This design was run with modified .lib files in place of the original ASAP7 PDK's. Gate delays, capacitances and power were changed (see the excerpt below), so these are not the results of the original ASAP7. The PDK's .lef, .gds and wire RC files are unchanged.

<file path="src/rtl/uart_tx_arb_if.sv">
// Handshake and serial-line bundle between two byte producers and the TX arbiter.
interface uart_tx_arb_if;
    logic [1:0] req;
    logic [7:0] din0;
    logic [7:0] din1;
    logic [1:0] ack;
    logic       busy;
    logic       owner;
    logic       done_tick;
    logic       tx;

    modport master (output req, din0, din1, input ack, busy, owner, done_tick, tx);
    modport slave  (input req, din0, din1, output ack, busy, owner, done_tick, tx);
endinterface

</file>
<file path="src/rtl/uart_tx_arb.sv">
// Round-robin arbiter sharing one UART TX line between two requesters; frames are
// start bit, DBIT data bits LSB first, and SB_TICK ticks of stop, counted on s_tick.
module uart_tx_arb #(
    parameter int DBIT    = 8,
    parameter int SB_TICK = 16
) (
    input  logic          clk,
    input  logic          reset,
    input  logic          s_tick,
    uart_tx_arb_if.slave  bus
);
    typedef enum logic [1:0] {IDLE, START, DATA, STOP} state_t;

    state_t     state_q, state_d;
    logic [5:0] s_q, s_d;
    logic [2:0] n_q, n_d;
    logic [7:0] b_q, b_d;
    logic       last_q, last_d;
    logic       owner_q, owner_d;
    logic [1:0] ack_q, ack_d;
    logic       busy_q, busy_d;
    logic       done_q, done_d;
    logic       tx_q, tx_d;
    logic       gnt;

    always_ff @(posedge clk or posedge reset) begin
        if (reset) begin
            state_q <= IDLE;
            s_q     <= '0;
            n_q     <= '0;
            b_q     <= '0;
            last_q  <= 1'b1;   // requester 0 wins the first contention
            owner_q <= 1'b0;
            ack_q   <= '0;
            busy_q  <= 1'b0;
            done_q  <= 1'b0;
            tx_q    <= 1'b1;
        end else begin
            state_q <= state_d;
            s_q     <= s_d;
            n_q     <= n_d;
            b_q     <= b_d;
            last_q  <= last_d;
            owner_q <= owner_d;
            ack_q   <= ack_d;
            busy_q  <= busy_d;
            done_q  <= done_d;
            tx_q    <= tx_d;
        end
    end

    always_comb begin
        state_d = state_q;
        s_d     = s_q;
        n_d     = n_q;
        b_d     = b_q;
        last_d  = last_q;
        owner_d = owner_q;
        ack_d   = 2'b00;
        done_d  = 1'b0;
        gnt     = 1'b0;

        case (state_q)
            IDLE: begin
                if (bus.req != 2'b00) begin
                    gnt     = (bus.req == 2'b11) ? ~last_q : bus.req[1];
                    b_d     = gnt ? bus.din1 : bus.din0;
                    ack_d   = gnt ? 2'b10 : 2'b01;
                    owner_d = gnt;
                    last_d  = gnt;
                    s_d     = '0;
                    n_d     = '0;
                    state_d = START;
                end
            end
            START: begin
                if (s_tick) begin
                    if (s_q == 6'd15) begin
                        s_d     = '0;
                        state_d = DATA;
                    end else begin
                        s_d = s_q + 6'd1;
                    end
                end
            end
            DATA: begin
                if (s_tick) begin
                    if (s_q == 6'd15) begin
                        s_d = '0;
                        b_d = b_q >> 1;
                        if (n_q == 3'(DBIT - 1)) state_d = STOP;
                        else                     n_d = n_q + 3'd1;
                    end else begin
                        s_d = s_q + 6'd1;
                    end
                end
            end
            STOP: begin
                if (s_tick) begin
                    if (s_q == 6'(SB_TICK - 1)) begin
                        s_d     = '0;
                        done_d  = 1'b1;
                        state_d = IDLE;
                    end else begin
                        s_d = s_q + 6'd1;
                    end
                end
            end
            default: state_d = IDLE;
        endcase

        // Line level is registered from the next state so tx moves with the state edge.
        case (state_d)
            START:   tx_d = 1'b0;
            DATA:    tx_d = b_d[0];
            default: tx_d = 1'b1;
        endcase
        busy_d = (state_d != IDLE);
    end

    assign bus.ack       = ack_q;
    assign bus.busy      = busy_q;
    assign bus.owner     = owner_q;
    assign bus.done_tick = done_q;
    assign bus.tx        = tx_q;
endmodule

</file>
<file path="src/flat_wrapper.sv">
// flat-port wrapper written by rule: the top's interface ports become plain ports
module uart_tx_arb_flat 
#(
    parameter int DBIT    = 8,
    parameter int SB_TICK = 16
)
  (clk, reset, s_tick, bus_req, bus_din0, bus_din1, bus_ack, bus_busy, bus_owner, bus_done_tick, bus_tx);
  uart_tx_arb_if bus_i ();
  input  logic clk;
  input  logic reset;
  input  logic s_tick;
  input wire logic [$bits(bus_i.req)-1:0] bus_req;
  input wire logic [$bits(bus_i.din0)-1:0] bus_din0;
  input wire logic [$bits(bus_i.din1)-1:0] bus_din1;
  output wire logic [$bits(bus_i.ack)-1:0] bus_ack;
  output wire logic [$bits(bus_i.busy)-1:0] bus_busy;
  output wire logic [$bits(bus_i.owner)-1:0] bus_owner;
  output wire logic [$bits(bus_i.done_tick)-1:0] bus_done_tick;
  output wire logic [$bits(bus_i.tx)-1:0] bus_tx;
  assign bus_i.req = bus_req;
  assign bus_i.din0 = bus_din0;
  assign bus_i.din1 = bus_din1;
  assign bus_ack = bus_i.ack;
  assign bus_busy = bus_i.busy;
  assign bus_owner = bus_i.owner;
  assign bus_done_tick = bus_i.done_tick;
  assign bus_tx = bus_i.tx;
  uart_tx_arb #(.DBIT(DBIT), .SB_TICK(SB_TICK)) u_core (.clk(clk), .reset(reset), .s_tick(s_tick), .bus(bus_i));
endmodule
</file>
<file path="config.mk">
export PLATFORM = asap7
export DESIGN_NAME = uart_tx_arb_flat
export DESIGN_NICKNAME = d
export VERILOG_FILES = /design/src/rtl/uart_tx_arb_if.sv /design/src/rtl/uart_tx_arb.sv /design/src/flat_wrapper.sv
export SDC_FILE = /design/constraint.sdc
export NUM_CORES = 1
export LEC_CHECK = 0
export BUFFER_PORTS_ARGS = -buffer_cell BUFx2_ASAP7_75t_R
export CAP_MARGIN = 20
export CORE_MARGIN = 1
export CORE_UTILIZATION = 52
export CORNER = TC
export CTS_BUF_LIST = BUFx8_ASAP7_75t_R
export CTS_CLUSTER_DIAMETER = 25
export CTS_CLUSTER_SIZE = 12
export DETAILED_ROUTE_END_ITERATION = 10
export GPL_TIMING_DRIVEN = 1
export PLACE_DENSITY = 0.82
export SYNTH_ARGS = -nofsm -noshare
export SYNTH_HDL_FRONTEND = slang
export SYNTH_SLANG_ARGS = --single-unit
export TC_NLDM_LIB_FILES = /design/modified/asap7sc7p5t_AO_RVT_TT_nldm_211120.lib /design/modified/asap7sc7p5t_INVBUF_RVT_TT_nldm_220122.lib /design/modified/asap7sc7p5t_OA_RVT_TT_nldm_211120.lib /design/modified/asap7sc7p5t_SIMPLE_RVT_TT_nldm_211120.lib /design/modified/asap7sc7p5t_SEQ_RVT_TT_nldm_220123.lib
</file>
<file path="constraint.sdc">
# times in ps, capacitances in fF
create_clock -name clk -period 217 [get_ports clk]
set_input_delay 32.55 -clock clk [delete_from_list [all_inputs] [get_ports clk]]
set_output_delay 32.55 -clock clk [all_outputs]
set_load 10 [all_outputs]
</file>
<file path="asap7_excerpts/config.mk">
# Some lines of asap7/config.mk
# A value set with ?= is a default, which the design's own settings replace.
export DONT_USE_CELLS          = *x1p*_ASAP7* *xp*_ASAP7*
export DONT_USE_CELLS          += SDF* ICG*
export IO_PLACER_H             ?= M4
export IO_PLACER_V             ?= M5
export MIN_ROUTING_LAYER       ?= M2
export MIN_CLK_ROUTING_LAYER   ?= M4
export MAX_ROUTING_LAYER       ?= M7
</file>
<file path="asap7_excerpts/tech.lef">
# Some lines of asap7/lef/asap7_tech_1x_201209.lef
LAYER M2
  TYPE ROUTING ;
  DIRECTION HORIZONTAL ;
  WIDTH 0.018 ;
  PITCH 0.045 0.036 ;
END M2
LAYER M3
  TYPE ROUTING ;
  DIRECTION VERTICAL ;
  PITCH 0.036 ;
  WIDTH 0.018 ;
END M3
LAYER M4
  TYPE ROUTING ;
  DIRECTION HORIZONTAL ;
  PITCH 0.048 ;
  WIDTH 0.024 ;
END M4
LAYER M5
  TYPE ROUTING ;
  DIRECTION VERTICAL ;
  PITCH 0.048 ;
  WIDTH 0.024 ;
END M5
LAYER M6
  TYPE ROUTING ;
  DIRECTION HORIZONTAL ;
  PITCH 0.064 ;
  WIDTH 0.032 ;
END M6
LAYER M7
  TYPE ROUTING ;
  DIRECTION VERTICAL ;
  PITCH 0.064 ;
  WIDTH 0.032 ;
  TYPE ROUTING ;
  DIRECTION VERTICAL ;
END M7
# Some lines of asap7/lef/asap7sc7p5t_28_R_1x_220121a.lef
SITE asap7sc7p5t
  CLASS CORE ;
  SIZE 0.054 BY 0.270 ;
END asap7sc7p5t
</file>
<file path="asap7_excerpts/setRC.tcl">
# Some lines of asap7/setRC.tcl
# Resistance in kohm and capacitance in fF, per um of wire. Final timing uses extracted values instead.
set_layer_rc -layer M2 -resistance 4.62311E-02 -capacitance 1.84542E-01
set_layer_rc -layer M3 -resistance 3.63251E-02 -capacitance 1.53955E-01
set_layer_rc -layer M4 -resistance 2.03083E-02 -capacitance 1.89434E-01
set_layer_rc -layer M5 -resistance 1.93005E-02 -capacitance 1.71593E-01
set_layer_rc -layer M6 -resistance 1.18619E-02 -capacitance 1.76146E-01
set_layer_rc -layer M7 -resistance 1.25311E-02 -capacitance 1.47030E-01
set_wire_rc -signal -resistance 3.23151E-02 -capacitance 1.73323E-01
set_wire_rc -clock -resistance 5.13971E-02 -capacitance 1.44549E-01
</file>
<file path="asap7_excerpts/modified/cells.lib">
/* Modified .lib (not the original ASAP7 values) */
/* An excerpt, not the whole library; the values are the modified ones that the flow read. It holds,
   for a selection of cell families, the type with the most total area after synthesis (run 1). It
   also covers part of the worst setup path after synthesis (run 1). Some of that path's arcs have
   their delay table, with only the index points near the path's slews and loads. Of an arc's
   conditions, only those that set its delay on the path are kept. Further tables are examples, with
   their first few index points only. All files have the units and conditions of the first.
   Everything else is left out. */
/* /design/modified/asap7sc7p5t_AO_RVT_TT_nldm_211120.lib (modified) */
library (asap7sc7p5t_AO_RVT_TT_nldm_211120) {
  delay_model : table_lookup;
  capacitive_load_unit (1,ff);
  leakage_power_unit : "1pW";
  time_unit : "1ps";
  voltage_unit : "1V";
  nom_voltage : 0.7;
  lu_table_template (delay_template_7x7_x1) {
    variable_1 : input_net_transition;
    variable_2 : total_output_net_capacitance;
  }
  power_lut_template (power_template_7x7_x1) {
    variable_1 : input_transition_time;
    variable_2 : total_output_net_capacitance;
  }
  cell (AO221x1_ASAP7_75t_R) {
    area : 0.1458;
    leakage_power () {
      value : 124.195;
    }
    pin (Y) {
      direction : output;
      function : "(A1 * A2) + (B1 * B2) + (C)";
      max_capacitance : 46.08;
      timing () {
        related_pin : "B1";
        timing_sense : positive_unate;
        timing_type : combinational;
        when : "(A1 * !A2 * B2 * !C)";
        cell_rise (delay_template_7x7_x1) {
          index_1 ("10, 20, 40, 80");
          index_2 ("0.72, 1.44");
          values ( \
            "21.7862, 25.1194", \
            "24.6228, 27.9432", \
            "29.6278, 33.0127", \
            "36.4055, 39.8928" \
          );
        }
      }
      internal_power () {
        related_pin : "C";
        when : "(!A1 * !A2 * !B1 * !B2)";
        rise_power (power_template_7x7_x1) {
          index_1 ("5, 10, 20");
          index_2 ("0.72, 1.44, 2.88");
          values ( \
            "0.1218, 0.126697, 0.131295", \
            "0.118874, 0.123561, 0.128482", \
            "0.113181, 0.116509, 0.120268" \
          );
        }
      }
    }
    pin (A1) {
      direction : input;
      capacitance : 0.500225;
    }
    pin (A2) {
      direction : input;
      capacitance : 0.463862;
    }
    pin (B1) {
      direction : input;
      capacitance : 0.548906;
    }
    pin (B2) {
      direction : input;
      capacitance : 0.514051;
    }
    pin (C) {
      direction : input;
      capacitance : 0.510557;
    }
  }
}
/* /design/modified/asap7sc7p5t_INVBUF_RVT_TT_nldm_220122.lib (modified) */
library (asap7sc7p5t_INVBUF_RVT_TT_nldm_211120) {
  lu_table_template (delay_template_7x7_x1) {
    variable_1 : input_net_transition;
    variable_2 : total_output_net_capacitance;
  }
  power_lut_template (power_template_7x7_x1) {
    variable_1 : input_transition_time;
    variable_2 : total_output_net_capacitance;
  }
  cell (BUFx2_ASAP7_75t_R) {
    area : 0.0729;
    pin (Y) {
      direction : output;
      function : "A";
      max_capacitance : 92.16;
      timing () {
        related_pin : "A";
        timing_sense : positive_unate;
        timing_type : combinational;
        cell_rise (delay_template_7x7_x1) {
          index_1 ("20, 40, 80");
          index_2 ("2.88, 5.76, 11.52");
          values ( \
            "20.412, 25.2281, 34.4319", \
            "24.832, 29.6983, 38.9415", \
            "30.7904, 35.692, 44.9849" \
          );
        }
      }
    }
    pin (A) {
      direction : input;
      capacitance : 0.544965;
    }
  }
  cell (BUFx6f_ASAP7_75t_R) {
    area : 0.1458;
    leakage_power () {
      value : 744.875;
    }
    pin (Y) {
      direction : output;
      function : "A";
      max_capacitance : 184.32;
    }
    pin (A) {
      direction : input;
      capacitance : 1.22693;
    }
  }
  cell (INVx1_ASAP7_75t_R) {
    area : 0.04374;
    leakage_power () {
      value : 69.0644;
    }
    pin (Y) {
      direction : output;
      function : "!A";
      max_capacitance : 46.08;
      timing () {
        related_pin : "A";
        timing_sense : negative_unate;
        timing_type : combinational;
        cell_rise (delay_template_7x7_x1) {
          index_1 ("5, 10");
          index_2 ("0.72, 1.44, 2.88");
          values ( \
            "4.21336, 6.00316, 9.50105", \
            "5.30661, 7.0857, 10.5609" \
          );
        }
      }
      internal_power () {
        related_pin : "A";
        rise_power (power_template_7x7_x1) {
          index_1 ("5, 10");
          index_2 ("0.72, 1.44, 2.88");
          values ( \
            "0.145891, 0.149708, 0.152287", \
            "0.139484, 0.143086, 0.144188" \
          );
        }
      }
    }
    pin (A) {
      direction : input;
      capacitance : 0.743914;
    }
  }
}
/* /design/modified/asap7sc7p5t_OA_RVT_TT_nldm_211120.lib (modified) */
library (asap7sc7p5t_OA_RVT_TT_nldm_211120) {
  lu_table_template (delay_template_7x7_x1) {
    variable_1 : input_net_transition;
    variable_2 : total_output_net_capacitance;
  }
  cell (OA21x2_ASAP7_75t_R) {
    area : 0.10206;
    pin (Y) {
      direction : output;
      function : "(A1 * B) + (A2 * B)";
      max_capacitance : 92.16;
      timing () {
        related_pin : "A2";
        timing_sense : positive_unate;
        timing_type : combinational;
        cell_rise (delay_template_7x7_x1) {
          index_1 ("10, 20, 40");
          index_2 ("1.44, 2.88");
          values ( \
            "21.5197, 25.12", \
            "24.5799, 28.2131", \
            "29.8487, 33.5318" \
          );
        }
      }
    }
    pin (A1) {
      direction : input;
      capacitance : 0.693355;
    }
    pin (A2) {
      direction : input;
      capacitance : 0.731114;
    }
    pin (B) {
      direction : input;
      capacitance : 0.715817;
    }
  }
  cell (OAI21x1_ASAP7_75t_R) {
    area : 0.11664;
    leakage_power () {
      value : 252.153;
    }
    pin (Y) {
      direction : output;
      function : "(!A1 * !A2) + (!B)";
      max_capacitance : 46.08;
    }
    pin (A1) {
      direction : input;
      capacitance : 1.3905;
    }
    pin (A2) {
      direction : input;
      capacitance : 1.19062;
    }
    pin (B) {
      direction : input;
      capacitance : 1.56336;
    }
  }
}
/* /design/modified/asap7sc7p5t_SIMPLE_RVT_TT_nldm_211120.lib (modified) */
library (asap7sc7p5t_SIMPLE_RVT_TT_nldm_211120) {
  lu_table_template (delay_template_7x7_x1) {
    variable_1 : input_net_transition;
    variable_2 : total_output_net_capacitance;
  }
  cell (AND3x1_ASAP7_75t_R) {
    area : 0.08748;
    leakage_power () {
      value : 119.904;
    }
    pin (Y) {
      direction : output;
      function : "(A * B * C)";
      max_capacitance : 46.08;
    }
    pin (A) {
      direction : input;
      capacitance : 0.672321;
    }
    pin (B) {
      direction : input;
      capacitance : 0.630437;
    }
    pin (C) {
      direction : input;
      capacitance : 0.629611;
    }
  }
  cell (AND5x1_ASAP7_75t_R) {
    area : 0.11664;
    pin (Y) {
      direction : output;
      function : "(A * B * C * D * E)";
      max_capacitance : 368.64;
      timing () {
        related_pin : "D";
        timing_sense : positive_unate;
        timing_type : combinational;
        cell_rise (delay_template_7x7_x1) {
          index_1 ("20, 40");
          index_2 ("5.76, 11.52");
          values ( \
            "47.282, 64.9379", \
            "49.59, 67.2437" \
          );
        }
      }
    }
    pin (A) {
      direction : input;
      capacitance : 0.587618;
    }
    pin (B) {
      direction : input;
      capacitance : 0.533135;
    }
    pin (C) {
      direction : input;
      capacitance : 0.532077;
    }
    pin (D) {
      direction : input;
      capacitance : 0.533717;
    }
    pin (E) {
      direction : input;
      capacitance : 0.575727;
    }
  }
  cell (NAND2x1_ASAP7_75t_R) {
    area : 0.08748;
    leakage_power () {
      value : 164.224;
    }
    pin (Y) {
      direction : output;
      function : "(!A) + (!B)";
      max_capacitance : 46.08;
      timing () {
        related_pin : "A";
        timing_sense : negative_unate;
        timing_type : combinational;
        cell_rise (delay_template_7x7_x1) {
          index_1 ("5, 10, 20");
          index_2 ("0.72, 1.44, 2.88");
          values ( \
            "9.44316, 12.1406, 17.4017", \
            "11.0042, 13.7901, 19.0337", \
            "14.3331, 17.0666, 22.3752" \
          );
        }
      }
    }
    pin (A) {
      direction : input;
      capacitance : 1.20802;
    }
    pin (B) {
      direction : input;
      capacitance : 1.2082;
    }
  }
  cell (NOR2x1_ASAP7_75t_R) {
    area : 0.08748;
    leakage_power () {
      value : 73.8565;
    }
    pin (Y) {
      direction : output;
      function : "(!A * !B)";
      max_capacitance : 46.08;
    }
    pin (A) {
      direction : input;
      capacitance : 1.24169;
    }
    pin (B) {
      direction : input;
      capacitance : 1.2613;
    }
  }
  cell (NOR3x1_ASAP7_75t_R) {
    area : 0.16038;
    pin (Y) {
      direction : output;
      function : "(!A * !B * !C)";
      max_capacitance : 46.08;
      timing () {
        related_pin : "A";
        timing_sense : negative_unate;
        timing_type : combinational;
        cell_rise (delay_template_7x7_x1) {
          index_1 ("40, 80");
          index_2 ("1.44, 2.88");
          values ( \
            "18.0524, 24.5452", \
            "22.7913, 31.2601" \
          );
        }
      }
    }
    pin (A) {
      direction : input;
      capacitance : 1.63164;
    }
    pin (B) {
      direction : input;
      capacitance : 1.58498;
    }
    pin (C) {
      direction : input;
      capacitance : 1.53165;
    }
  }
  cell (OR3x1_ASAP7_75t_R) {
    area : 0.08748;
    leakage_power () {
      value : 166.949;
    }
    pin (Y) {
      direction : output;
      function : "(A) + (B) + (C)";
      max_capacitance : 46.08;
      timing () {
        related_pin : "A";
        timing_sense : positive_unate;
        timing_type : combinational;
        cell_rise (delay_template_7x7_x1) {
          index_1 ("5, 10, 20");
          index_2 ("0.72, 1.44, 2.88");
          values ( \
            "7.45063, 9.1644, 12.4212", \
            "8.38902, 10.0995, 13.3615", \
            "9.99902, 11.7137, 14.9792" \
          );
        }
      }
    }
    pin (A) {
      direction : input;
      capacitance : 0.780792;
    }
    pin (B) {
      direction : input;
      capacitance : 0.730042;
    }
    pin (C) {
      direction : input;
      capacitance : 0.730419;
    }
  }
  cell (TIEHIx1_ASAP7_75t_R) {
    area : 0.04374;
    leakage_power () {
      value : 1.08727;
    }
    pin (H) {
      direction : output;
      function : "1";
    }
  }
  cell (XNOR2x2_ASAP7_75t_R) {
    area : 0.16038;
    leakage_power () {
      value : 262.556;
    }
    pin (Y) {
      direction : output;
      function : "(A * B) + (!A * !B)";
      max_capacitance : 92.16;
      timing () {
        related_pin : "A";
        timing_sense : positive_unate;
        timing_type : combinational;
        when : "B";
        cell_rise (delay_template_7x7_x1) {
          index_1 ("5, 10, 20");
          index_2 ("1.44, 2.88, 5.76");
          values ( \
            "24.3551, 28.4654, 35.524", \
            "25.6392, 29.7489, 36.809", \
            "28.1395, 32.2357, 39.2694" \
          );
        }
      }
    }
    pin (A) {
      direction : input;
      capacitance : 1.2839;
    }
    pin (B) {
      direction : input;
      capacitance : 1.24126;
    }
  }
}
/* /design/modified/asap7sc7p5t_SEQ_RVT_TT_nldm_220123.lib (modified) */
library (asap7sc7p5t_SEQ_RVT_TT_nldm_220123) {
  lu_table_template (delay_template_7x7) {
    variable_1 : input_net_transition;
    variable_2 : total_output_net_capacitance;
  }
  power_lut_template (passive_power_template_7x1) {
    variable_1 : input_transition_time;
  }
  cell (DFFASRHQNx1_ASAP7_75t_R) {
    area : 0.37908;
    leakage_power () {
      value : 484.772;
    }
    pin (QN) {
      direction : output;
      function : "IQN";
      max_capacitance : 46.08;
      timing () {
        related_pin : "CLK";
        timing_sense : non_unate;
        timing_type : rising_edge;
        cell_fall (delay_template_7x7) {
          index_1 ("5, 10, 20");
          index_2 ("2.88, 5.76");
          values ( \
            "63.8553, 76.613", \
            "65.4981, 78.2558", \
            "68.6909, 81.4508" \
          );
        }
      }
    }
    pin (CLK) {
      direction : input;
      capacitance : 0.624914;
      internal_power () {
        when : "(!D * !RESETN * !SETN * !QN)";
        rise_power (passive_power_template_7x1) {
          index_1 ("5, 10, 20");
          values ( \
            "0.403191, 0.398803, 0.391434" \
          );
        }
      }
    }
    pin (D) {
      direction : input;
      capacitance : 0.758267;
    }
    pin (RESETN) {
      direction : input;
      capacitance : 0.998717;
    }
    pin (SETN) {
      direction : input;
      capacitance : 1.45726;
    }
    ff (IQN,IQNN) {
      clear : "!SETN";
      clocked_on : "CLK";
      next_state : "!D";
      preset : "!RESETN";
    }
  }
}
</file>
(results with the modified .lib)
# Use of the excerpt's cells after synthesis (run 1)
# synth_cell_usage
cell_type	count	area_um2
DFFASRHQNx1	26	9.856
INVx1	30	1.312
AO221x1	7	1.021
AND3x1	10	0.875
OR3x1	10	0.875
OAI21x1	6	0.700
OA21x2	6	0.612
BUFx6f	4	0.583
NAND2x1	5	0.437
NOR2x1	4	0.350
BUFx2	3	0.219
NOR3x1	1	0.160
XNOR2x2	1	0.160
AND5x1	1	0.117
TIEHIx1	1	0.044
other types (13)	33	3.441
total	148	20.762

# Worst setup path after synthesis (run 1), arc by arc
# No wires, ideal clock.
# synth_launch
path_kind	register to register
launch_clk_at_ps	0.0
# synth_path_arcs
cell_type	arc	edge_in_out	input_transition_ps	fanout	load_fF	arc_delay_ps	t_out_ps
DFFASRHQNx1	CLK to QN	rise to fall	0.0	5	4.60	69.8	69.8
NOR3x1	A to Y	fall to rise	46.6	3	2.34	23.1	92.9
AND5x1	D to Y	rise to rise	31.4	3	3.55	41.8	134.8
BUFx2	A to Y	rise to rise	30.4	10	5.90	27.8	162.5
AO221x1	B1 to Y	rise to rise	23.8	1	0.73	25.6	188.2
OA21x2	A2 to Y	rise to rise	12.4	1	0.76	20.5	208.7
# synth_path_end
arrival_time_ps	208.7
required_ps	199.0
setup_slack_ps	-9.7

(results with the modified .lib)
==> metrics.csv, run 1 <==
metric,value,unit
synth_ff_type,DFFASRHQNx1,
reg2reg_slack,5,ps
drtIter0Drc,31,
syn_area,20.8,um2
cts_sinks,26,
stdcell_area,26.6,um2
initial_utilization,53.4,%
reg2reg_from,u_core.s_q[5]$_DFFE_PP0P_,
irDropWorstVdd,11.4,mV
finalHoldViolCount,0,
crit_required,238,ps
synth_area_leaders,"DFFASRHQNx1 (47%), INVx1 (6.3%), AO221x1 (4.9%)",
drcViolationCount,0,
gp_congestion,0.485,
wl_m3,222,um
wl_m2,127,um
holdCritPathClass,primary input to async pin,
path_class,flip-flop to flip-flop,
setup_tns,0,ps
status,"finished, final reports clean",
crit_fanout,9,
routed_wl,418,um
hold_ws,9.13,ps
dp_hpwl,334,um
maxSlewHeadroom,69.5,%
clock_latency,37,ps
synth.most_common_cell,INVx1,
cts_max_path_buffers,2,
synth_common_cells,"INVx1 (30), DFFASRHQNx1 (26), AND3x1 (10), OR3x1 (10)",
leakagePower,0.0296,uW
period_needed,212,ps
cts_buffers,3,
design.core.area,38.9,um2
synth_top_area_cell,DFFASRHQNx1,
postCtsHoldBufs,0,
via_count,1610,
slew_viol_final,0,
max_freq,4720,MHz
htreeDepth,1,
place_area,26.0,um2
wl_per_cell,1.61,um
setup_viol,0,
ys_ff_latch,26,
io_pins,27,
tritoncts,done,
pwr_density_cell,35900,nW/um2
track_usage,7.99,%
grt_pass1_vias,1613,
syn2layout_area_growth,28.1,%
nNetsFinal,236,
routed_via_density,6.22,
totalPowerFinal,954,uW
cp-startpoint,u_core.s_q[5]$_DFFE_PP0P_,
final_antenna_net_count,0,
dieArea,69.2,um2
yosysUniqueCellTypes,28,
grt_max_degree,15,
synth_area_per_cell,0.140,um2
diodes,0,
netlist.area_leader.share,47.5,%
crit_path_end,u_core.b_q[5]$_DFFE_PP0P_,
dr.pass1.iters,4,
port_buffers,26,
worst_pin_slew,97.5,ps
gr-total-overflow,0,
drv_cap,0,
wl_m4,40,um
synth-seq-area-share,47.5,%
path_clk_slew,16,ps
worst-r2r-cell-count,5,
ys_async_sr_fraction,100,%
grt_setup_unrepaired,no,
start_kind,flip-flop,
drive_gt1_share,31.0,%
root_buffer,BUFx8,
fin_skew,2.28,ps
die_height,8.32,um
r2r_end,u_core.b_q[5]$_DFFE_PP0P_,
grt_pass1_wl,692,um
synth_cells,148,
rows,23,
ys_warn_count,1,
worst_ep_arrival_time,232,ps
cp-end-kind,flip-flop,
post-route-period-util,97.6,%
dieWidth,8.32,um
## flip-flops by register name (all words and copies together) (netlist names)
register and count:
u_core.n_q 3, u_core.bus.busy 1, u_core.s_q 6, u_core.bus.owner 1, u_core.state_q 2, u_core.bus.ack 2, u_core.bus.done_tick 1, u_core.bus.tx 1
u_core.last_q 1, u_core.b_q 8
## cells by family (layout without fill, tap and decap cells)
kind of cell	Yosys count	in the layout	synth area share (%)
AND/OR/NAND/NOR	45	45	20.5
other	1	26	0.211
XOR/XNOR	1	1	0.772
buffers and inverters	39	79	11.0
flip-flops	26	26	47.5
AO/OA/AOI/OAI	36	36	20.0
## worst max-delay path, cell delays in order, from the launching register on
cell,delay (ps)
DFFASRHQNx1,59
AND3x1,29
AND5x2,39
BUFx4f,21
AO221x1,24
OA21x2,21
## repair_timing
item / CTS / global route
endpoints found under the setup margin: 0 / 2
resized for setup: 0 / 1
setup buffers: 0 / 1
## per-layer routing
| layer | vias up | share of wire, % | GRT usage (%) |
|---|---|---|---|
| M1 | 605 | - | - |
| M2 | 856 | 30 | 15.3 |
| M3 | 120 | 53 | 18.1 |
| M4 | 29 | 9.6 | 2.26 |
| M5 | 0 | 6.5 | 3.14 |
| M6 | 0 | 0 | 0 |
| M7 | - | 0 | 0 |
## area by class of cell
| type | instances | area (um2) |
|---|---|---|
| Sequential cell | 26 | 9.86 |
| Clock buffer | 3 | 0.525 |
| Fill cell | 182 | 12.3 |
| Timing Repair Buffer | 46 | 3.67 |
| Inverter | 30 | 1.31 |
| Multi-Input combinational cell | 82 | 8.75 |
| Tap cell | 46 | 1.34 |
| Tie cell | 26 | 1.14 |
## worst min-delay path by stage
stage	cells after the start	endpoint	start	slack, ps
finish	2	u_core.b_q[7]$_DFFE_PP0P_	reset	9
global route	2	u_core.b_q[7]$_DFFE_PP0P_	reset	12
CTS	2	u_core.b_q[7]$_DFFE_PP0P_	reset	10
detailed placement	2	u_core.b_q[7]$_DFFE_PP0P_	reset	52
global placement	2	u_core.b_q[7]$_DFFE_PP0P_	reset	52
floorplan	3	u_core.s_q[3]$_DFFE_PP0P_	s_tick	44
## metrics by stage
step                utilization [%]  setup slack (ps)  instances
global placement               66.7              11.0        255
detailed placement             66.7              6.36        255
finish                         68.4              5.28        259
CTS                            68.1              3.64        258
global route                   68.4             0.203        259
floorplan                         -              3.19        173
## power breakdown
part / total (uW) / internal (uW) / switching, uW
clock network: 144 / 94.1 / 49.5
logic: 445 / 237 / 207
registers: 366 / 328 / 37.8
total: 954 / 659 / 295
## cell usage in the layout (no fill, tap or decap), types with 2 or more instances in the layout
| cell type | instances |
|---|---|
| INVx1 | 30 |
| BUFx2 | 26 |
| DFFASRHQNx1 | 26 |
| TIEHIx1 | 26 |
| BUFx3 | 19 |
| AND3x1 | 10 |
| OR3x1 | 10 |
| AO21x1 | 7 |
| AO221x1 | 7 |
| OA21x2 | 6 |
| OAI21x1 | 6 |
| NAND2x1 | 5 |
| AND2x2 | 4 |
| NOR2x1 | 4 |
| AO32x1 | 4 |
| AOI21x1 | 4 |
| OR4x1 | 3 |
| BUFx8 | 3 |
| AND4x1 | 2 |
| OR2x2 | 2 |
Note: power is estimated with default switching activity, not from simulation.
==> inputs of run 2 (changes only) <==
--- a/config.mk
+++ b/config.mk
@@ -7,6 +7,5 @@
 export LEC_CHECK = 0
-export BUFFER_PORTS_ARGS = -buffer_cell BUFx2_ASAP7_75t_R
 export CAP_MARGIN = 20
 export CORE_MARGIN = 1
-export CORE_UTILIZATION = 52
+export CORE_UTILIZATION = 58
 export CORNER = TC
@@ -16,2 +15,3 @@
 export DETAILED_ROUTE_END_ITERATION = 10
+export DONT_BUFFER_PORTS = 1
 export GPL_TIMING_DRIVEN = 1
@@ -22 +22,2 @@
 export TC_NLDM_LIB_FILES = /design/modified/asap7sc7p5t_AO_RVT_TT_nldm_211120.lib /design/modified/asap7sc7p5t_INVBUF_RVT_TT_nldm_220122.lib /design/modified/asap7sc7p5t_OA_RVT_TT_nldm_211120.lib /design/modified/asap7sc7p5t_SIMPLE_RVT_TT_nldm_211120.lib /design/modified/asap7sc7p5t_SEQ_RVT_TT_nldm_220123.lib
+export TNS_END_PERCENT = 100
--- a/constraint.sdc
+++ b/constraint.sdc
@@ -4,2 +4,2 @@
 set_output_delay 32.55 -clock clk [all_outputs]
-set_load 10 [all_outputs]
+set_load 1 [all_outputs]
(results with the modified .lib)
==> run 2 against run 1 <==
Via count fell by 8.1%. Final cell count fell by 12%. Total power fell by 6.5%. Routed wire length fell by 9.6%. Sequential share of layout area rose by 3.3 points. Sequential power barely moved. Worst hold slack got worse by 4.8 ps.
==> metrics.csv, run 2 (synthesis gave the netlist of run 1 again) <==
metric,value,unit,change
place_inst,224,,was 255
path_clk_slew,17,ps,was 16 ps
timing.critical_path.cells,NOR3x1 > AND5x2 > BUFx3 > AO221x1 > OA21x2,,was AND3x1 > AND5x2 > BUFx4f > AO221x1 > OA21x2
clock_latency,38,ps,was 37 ps
cp-end-kind,flip-flop,,unchanged
reg2reg_slack,5,ps,about the same
worst-r2r-cell-count,5,,unchanged
cts_resized,0,,unchanged
dp_hpwl,297,um,was 334 um
postCtsSetupRepairBufs,0,,unchanged
design.core.area,33.7,um2,was 38.9 um2
pwr_density_cell,36500,nW/um2,"was 35,900 nW/um2"
diodes,0,,unchanged
cts_sinks,26,,unchanged
drv_cap,0,,unchanged
drtIter0Drc,72,,was 31
drcViolationCount,0,,unchanged
crit_cells,5,,unchanged
syn2layout_area_growth,17.7,%,was 28.1%
drive_gt1_share,21.0,%,was 31.0%
gr-usage-m2,17.1,%,was 15.3%
slew_viol_final,0,,unchanged
gp_congestion,0.533,,was 0.485
wl_per_cell,1.66,um,was 1.61 um
leakagePower,0.0252,uW,was 0.0296 uW
finalHoldViolCount,0,,unchanged
die_height,7.98,um,was 8.32 um
setup_tns,0,ps,unchanged
status,"finished, final reports clean",,unchanged
grt_setup_unrepaired,no,,unchanged
worst_ep_arrival_time,234,ps,was 232 ps
max_freq,4710,MHz,was 4720 MHz
dieWidth,7.98,um,was 8.32 um
rows,21,,was 23
cp_top_family,flip-flops,,was simple AND/OR/NAND/NOR gates
post-route-period-util,97.8,%,was 97.6%
routed_wl,378,um,was 418 um
cts_max_path_buffers,2,,unchanged
r2r_end,u_core.b_q[5]$_DFFE_PP0P_,,unchanged
grt_pass1_wl,640,um,was 692 um
layout_common_cells,"INVx1 (30), DFFASRHQNx1 (26), TIEHIx1 (26)",,"was INVx1 (30), BUFx2 (26), DFFASRHQNx1 (26), TIEHIx1 (26), BUFx3 (19)"
via_count,1479,,"was 1,610"
track_usage,7.55,%,was 7.99%
grt_busiest_layer,M2,,was M3
crit_required,239,ps,was 238 ps
port_buffers,0,,was 26
critPathMaxStageDelay,67,ps,was 59 ps
holdCritPathClass,primary input to async pin,,unchanged
root_buffer,BUFx8,,unchanged
reg2reg_from,u_core.s_q[0]$_DFFE_PP0P_,,was u_core.s_q[5]$_DFFE_PP0P_
fin_util,72.6,%,was 68.4%
crit_fanout,10,,was 9
cp_slowest_cell,DFFASRHQNx1,,unchanged
tritoncts,done,,unchanged
cp.buffers_inverters,1,,unchanged
fin_cells,228,,was 259
cts_buffers,3,,unchanged
top_register,u_core.b_q,,unchanged
period_needed,212,ps,about the same
dieArea,63.7,um2,was 69.2 um2
routed_via_density,6.49,,was 6.22
grtUsagem4,2.53,%,was 2.26%
maxSlewHeadroom,61.9,%,was 69.5%
nNetsFinal,208,,was 236
largestRegisters,"u_core.b_q (8), u_core.s_q (6), u_core.n_q (3)",,unchanged
largest_reg_flops,8,,unchanged
register_area,9.86,um2,unchanged
initial_utilization,61.6,%,was 53.4%
worst_pin_slew,122,ps,was 97.5 ps
io_pins,27,,unchanged
setup_viol,0,,unchanged
grt_pass1_vias,1428,,"was 1,613"
grt_max_degree,19,,was 15
irDropWorstVdd,11.2,mV,was 11.4 mV
final_antenna_net_count,0,,unchanged
postCtsHoldBufs,0,,unchanged
fillers,165,,was 182
htreeDepth,1,,unchanged
fin_skew,2.32,ps,was 2.28 ps
grtUsagem3,15.3,%,was 18.1%
gr-total-overflow,0,,unchanged
multiInputGateArea,8.75,um2,unchanged
mostFrequentLayoutCell,INVx1,,unchanged
dr.pass1.iters,4,,unchanged
start_kind,flip-flop,,unchanged
path_class,flip-flop to flip-flop,,unchanged
-- run 2: changes by cell type in the layout (fill, tap and decap cells not counted) --
cell | before | now
BUFx3 | 19 | 18
BUFx2 | 26 | 0
INVx2 | 0 | 1
BUFx4f | 1 | 0
-- run 2: layer usage --
layer	part of all wire, %	wire length [um]	vias to the layer above
M1	-	-	550
M2	34	129	788
M3	49	185	127
M4	13	49	14
M5	3.4	13	0
M6	0	0	0
M7	0	0	-
-- run 2: through the flow --
stage	setup WS [ps]	power (uW)	hold slack [ps]	cell area (um2)
floorplan	3.19	691	44.2	22.1
global placement	12.0	736	45.8	23.9
detailed placement	8.87	745	46.4	23.9
CTS	6.66	892	4.04	24.4
global route	0.519	913	5.58	24.4
finish	4.81	892	4.38	24.4
-- run 2: area by class of cell --
type,count,area share [%]
inverters,30,5.37
clock inverters,1,0.239
repair buffers,18,6.44
flip-flops and latches,26,40.3
clock buffers,3,2.15
multi-input cells,82,35.8
tie cells,26,4.65
well taps,42,5.01
-- run 2: worst max path at each step --
stage | from | endpoint | slack [ps]
final | u_core.s_q[0]$_DFFE_PP0P_ | u_core.b_q[5]$_DFFE_PP0P_ | 5
after global placement | u_core.s_q[0]$_DFFE_PP0P_ | u_core.b_q[5]$_DFFE_PP0P_ | 12
after detailed placement | u_core.state_q[1]$_DFF_PP0_ | u_core.bus.tx$_DFF_PP1_ | 9
after global routing | u_core.s_q[0]$_DFFE_PP0P_ | u_core.b_q[5]$_DFFE_PP0P_ | 0.5
after CTS | u_core.state_q[1]$_DFF_PP0_ | u_core.bus.tx$_DFF_PP1_ | 7
after floorplan | u_core.s_q[0]$_DFFE_PP0P_ | u_core.bus.tx$_DFF_PP1_ | 3
-- run 2: power by group --
part / total [uW] / leakage, uW / switching, uW / internal (uW)
combinational: 377 / 0.0166 / 170 / 208
sequential: 365 / 0.00730 / 37.5 / 328
clock: 150 / 0.00137 / 54.2 / 95.7
total: 892 / 0.0252 / 261 / 631
==> inputs of run 3 (changes only) <==
==> constraint.sdc (replaced) <==
# times in ps, capacitances in fF
create_clock -name clk -period 217 [get_ports clk]
set_input_delay 43.4 -clock clk [delete_from_list [all_inputs] [get_ports clk]]
set_output_delay 43.4 -clock clk [all_outputs]
set_load 1 [all_outputs]
(results with the modified .lib)
==> run 3 against run 2 <==
Die area stayed put. Combinational power hardly changed. Highest routed layer unchanged. First-iteration DRC count is 32% lower. Sequential cell count stayed put.
==> metrics.csv, run 3 (synthesis gave the netlist of run 1 again) <==
metric,value,unit,change
status,"finished, final reports clean",,unchanged
initial_utilization,61.6,%,unchanged
design.core.area,33.7,um2,unchanged
largestRegisters,"u_core.b_q (8), u_core.s_q (6), u_core.n_q (3)",,unchanged
drive_gt1_share,21.4,%,was 21.0%
maxSlewHeadroom,74.4,%,was 61.9%
path_clk_slew,17,ps,about the same
setup_ws,2.42,ps,was 4.81 ps
fin_cells,229,,was 228
routed_wl,372,um,was 378 um
postCtsHoldBufs,0,,unchanged
leakagePower,0.0254,uW,was 0.0252 uW
cts_sinks,26,,unchanged
timing.critical_path.cells,NOR3x1 > AND5x2 > BUFx3 > AO221x1 > OA21x2,,unchanged
wl_per_cell,1.62,um,was 1.66 um
cp_slowest_cell,DFFASRHQNx1,,unchanged
place_inst,225,,was 224
root_buffer,BUFx8,,unchanged
dieArea,63.7,um2,unchanged
cp-end-kind,flip-flop,,unchanged
routed_via_density,6.49,,about the same
mostFrequentLayoutCell,INVx1,,unchanged
dp_hpwl,295,um,was 297 um
worst_pin_slew,81.8,ps,was 122 ps
htreeDepth,1,,unchanged
pwr_density_cell,36400,nW/um2,"was 36,500 nW/um2"
start_kind,flip-flop,,unchanged
layout_common_cells,"INVx1 (30), DFFASRHQNx1 (26), TIEHIx1 (26)",,unchanged
postCtsSetupRepairBufs,0,,unchanged
cts_buffers,3,,unchanged
crit_required,239,ps,about the same
place_ws,8.86,ps,was 8.87 ps
io_pins,27,,unchanged
fin_util,72.8,%,was 72.6%
post-route-period-util,98.9,%,was 97.8%
irDropWorstVdd,10.3,mV,was 11.2 mV
tritoncts,done,,unchanged
drv_cap,0,,unchanged
grt_max_degree,15,,was 19
max_freq,4660,MHz,was 4710 MHz
critPathMaxStageDelay,66,ps,was 67 ps
cts_max_path_buffers,2,,unchanged
drtIter0Drc,49,,was 72
holdCritPathClass,primary input to async pin,,unchanged
clock_latency,38,ps,about the same
setup_tns,0,ps,unchanged
finalHoldViolCount,0,,unchanged
grt_pass1_wl,615,um,was 640 um
cts_resized,0,,unchanged
grt_pass1_vias,1396,,"was 1,428"
port_buffers,0,,unchanged
slew_viol_final,0,,unchanged
drcViolationCount,0,,unchanged
dr.pass1.iters,2,,was 4
path_class,flip-flop to flip-flop,,unchanged
rows,21,,unchanged
grt_setup_unrepaired,no,,unchanged
fin_skew,2.39,ps,was 2.32 ps
largest_reg_flops,8,,unchanged
top_register,u_core.b_q,,unchanged
syn2layout_area_growth,18.1,%,was 17.7%
gr-total-overflow,0,,unchanged
nNetsFinal,209,,was 208
period_needed,215,ps,was 212 ps
final_antenna_net_count,0,,unchanged
worst_ep_arrival_time,236,ps,was 234 ps
diodes,0,,unchanged
die_height,7.98,um,unchanged
track_usage,7.37,%,was 7.55%
totalPowerFinal,892,uW,about the same
crit_fanout,10,,unchanged
gp_congestion,0.539,,was 0.533
dieWidth,7.98,um,unchanged
setup_viol,0,,unchanged
via_count,1487,,"was 1,479"
==> run 3: cell types whose count changed in the layout (fill, tap and decap cells not counted), sizes merged <==
cell | before | now
BUF | 21 | 22
==> run 3: final timing paths <==
path / from / end / slack (ps) / cells past startpoint
hold / removal: reset / u_core.bus.busy$_DFF_PP0_ / 4 / 1
hold reg to reg: u_core.s_q[3]$_DFFE_PP0P_ / u_core.s_q[3]$_DFFE_PP0P_ / 56 / 1
max in group asynchronous: reset / u_core.b_q[5]$_DFFE_PP0P_ / 156 / 2
min in group clk: s_tick / u_core.s_q[3]$_DFFE_PP0P_ / 14 / 3
setup reg to reg: u_core.s_q[2]$_DFFE_PP0P_ / u_core.b_q[5]$_DFFE_PP0P_ / 2 / 5
setup / recovery: u_core.s_q[2]$_DFFE_PP0P_ / u_core.b_q[5]$_DFFE_PP0P_ / 2 / 5
==> run 3: worst max-delay path, delay by kind of cell (launching register included) <==
kind	cells	cell delay, ps
flops	1	66
simple gates	2	59
compound gates	2	47
buf+inv	1	23
==> run 3: per-layer routing <==
metal  part of all wire [%]  global-route usage (%)  vias up  routed length (um)
M7                        0                       0        -                   0
M6                        0                       0        0                   0
M5                      4.3                    2.99        0                  16
M4                       12                    2.72       15                  45
M3                       48                    14.2      110                 179
M2                       35                    16.5      810                 131
M1                        -                       -      552                   -
==> run 3: per-stage QoR <==
| step | area (um2) | hold WS [ps] |
|---|---|---|
| finish | 24.5 | 3.78 |
| global route | 24.5 | 4.97 |
| CTS | 24.5 | 4.26 |
| detailed placement | 23.9 | 46.6 |
| global placement | 23.9 | 45.8 |
| floorplan | 22.1 | 55.0 |
==> run 3: cell type report <==
cell class | count | area (um2)
well taps | 42 | 1.22
tie cells | 26 | 1.14
clock buffers | 3 | 0.525
clock inverters | 1 | 0.0583
repair buffers | 19 | 1.66
fillers | 160 | 9.16
inverters | 30 | 1.31
multi-input cells | 82 | 8.75
flip-flops and latches | 26 | 9.86
==> run 3: power breakdown <==
part	internal [uW]	leakage, uW	total [uW]	switching [uW]
sequential	328	0.00730	365	37.6
combinational	208	0.0167	376	168
clock	95.7	0.00137	150	54.8
total	632	0.0254	892	260
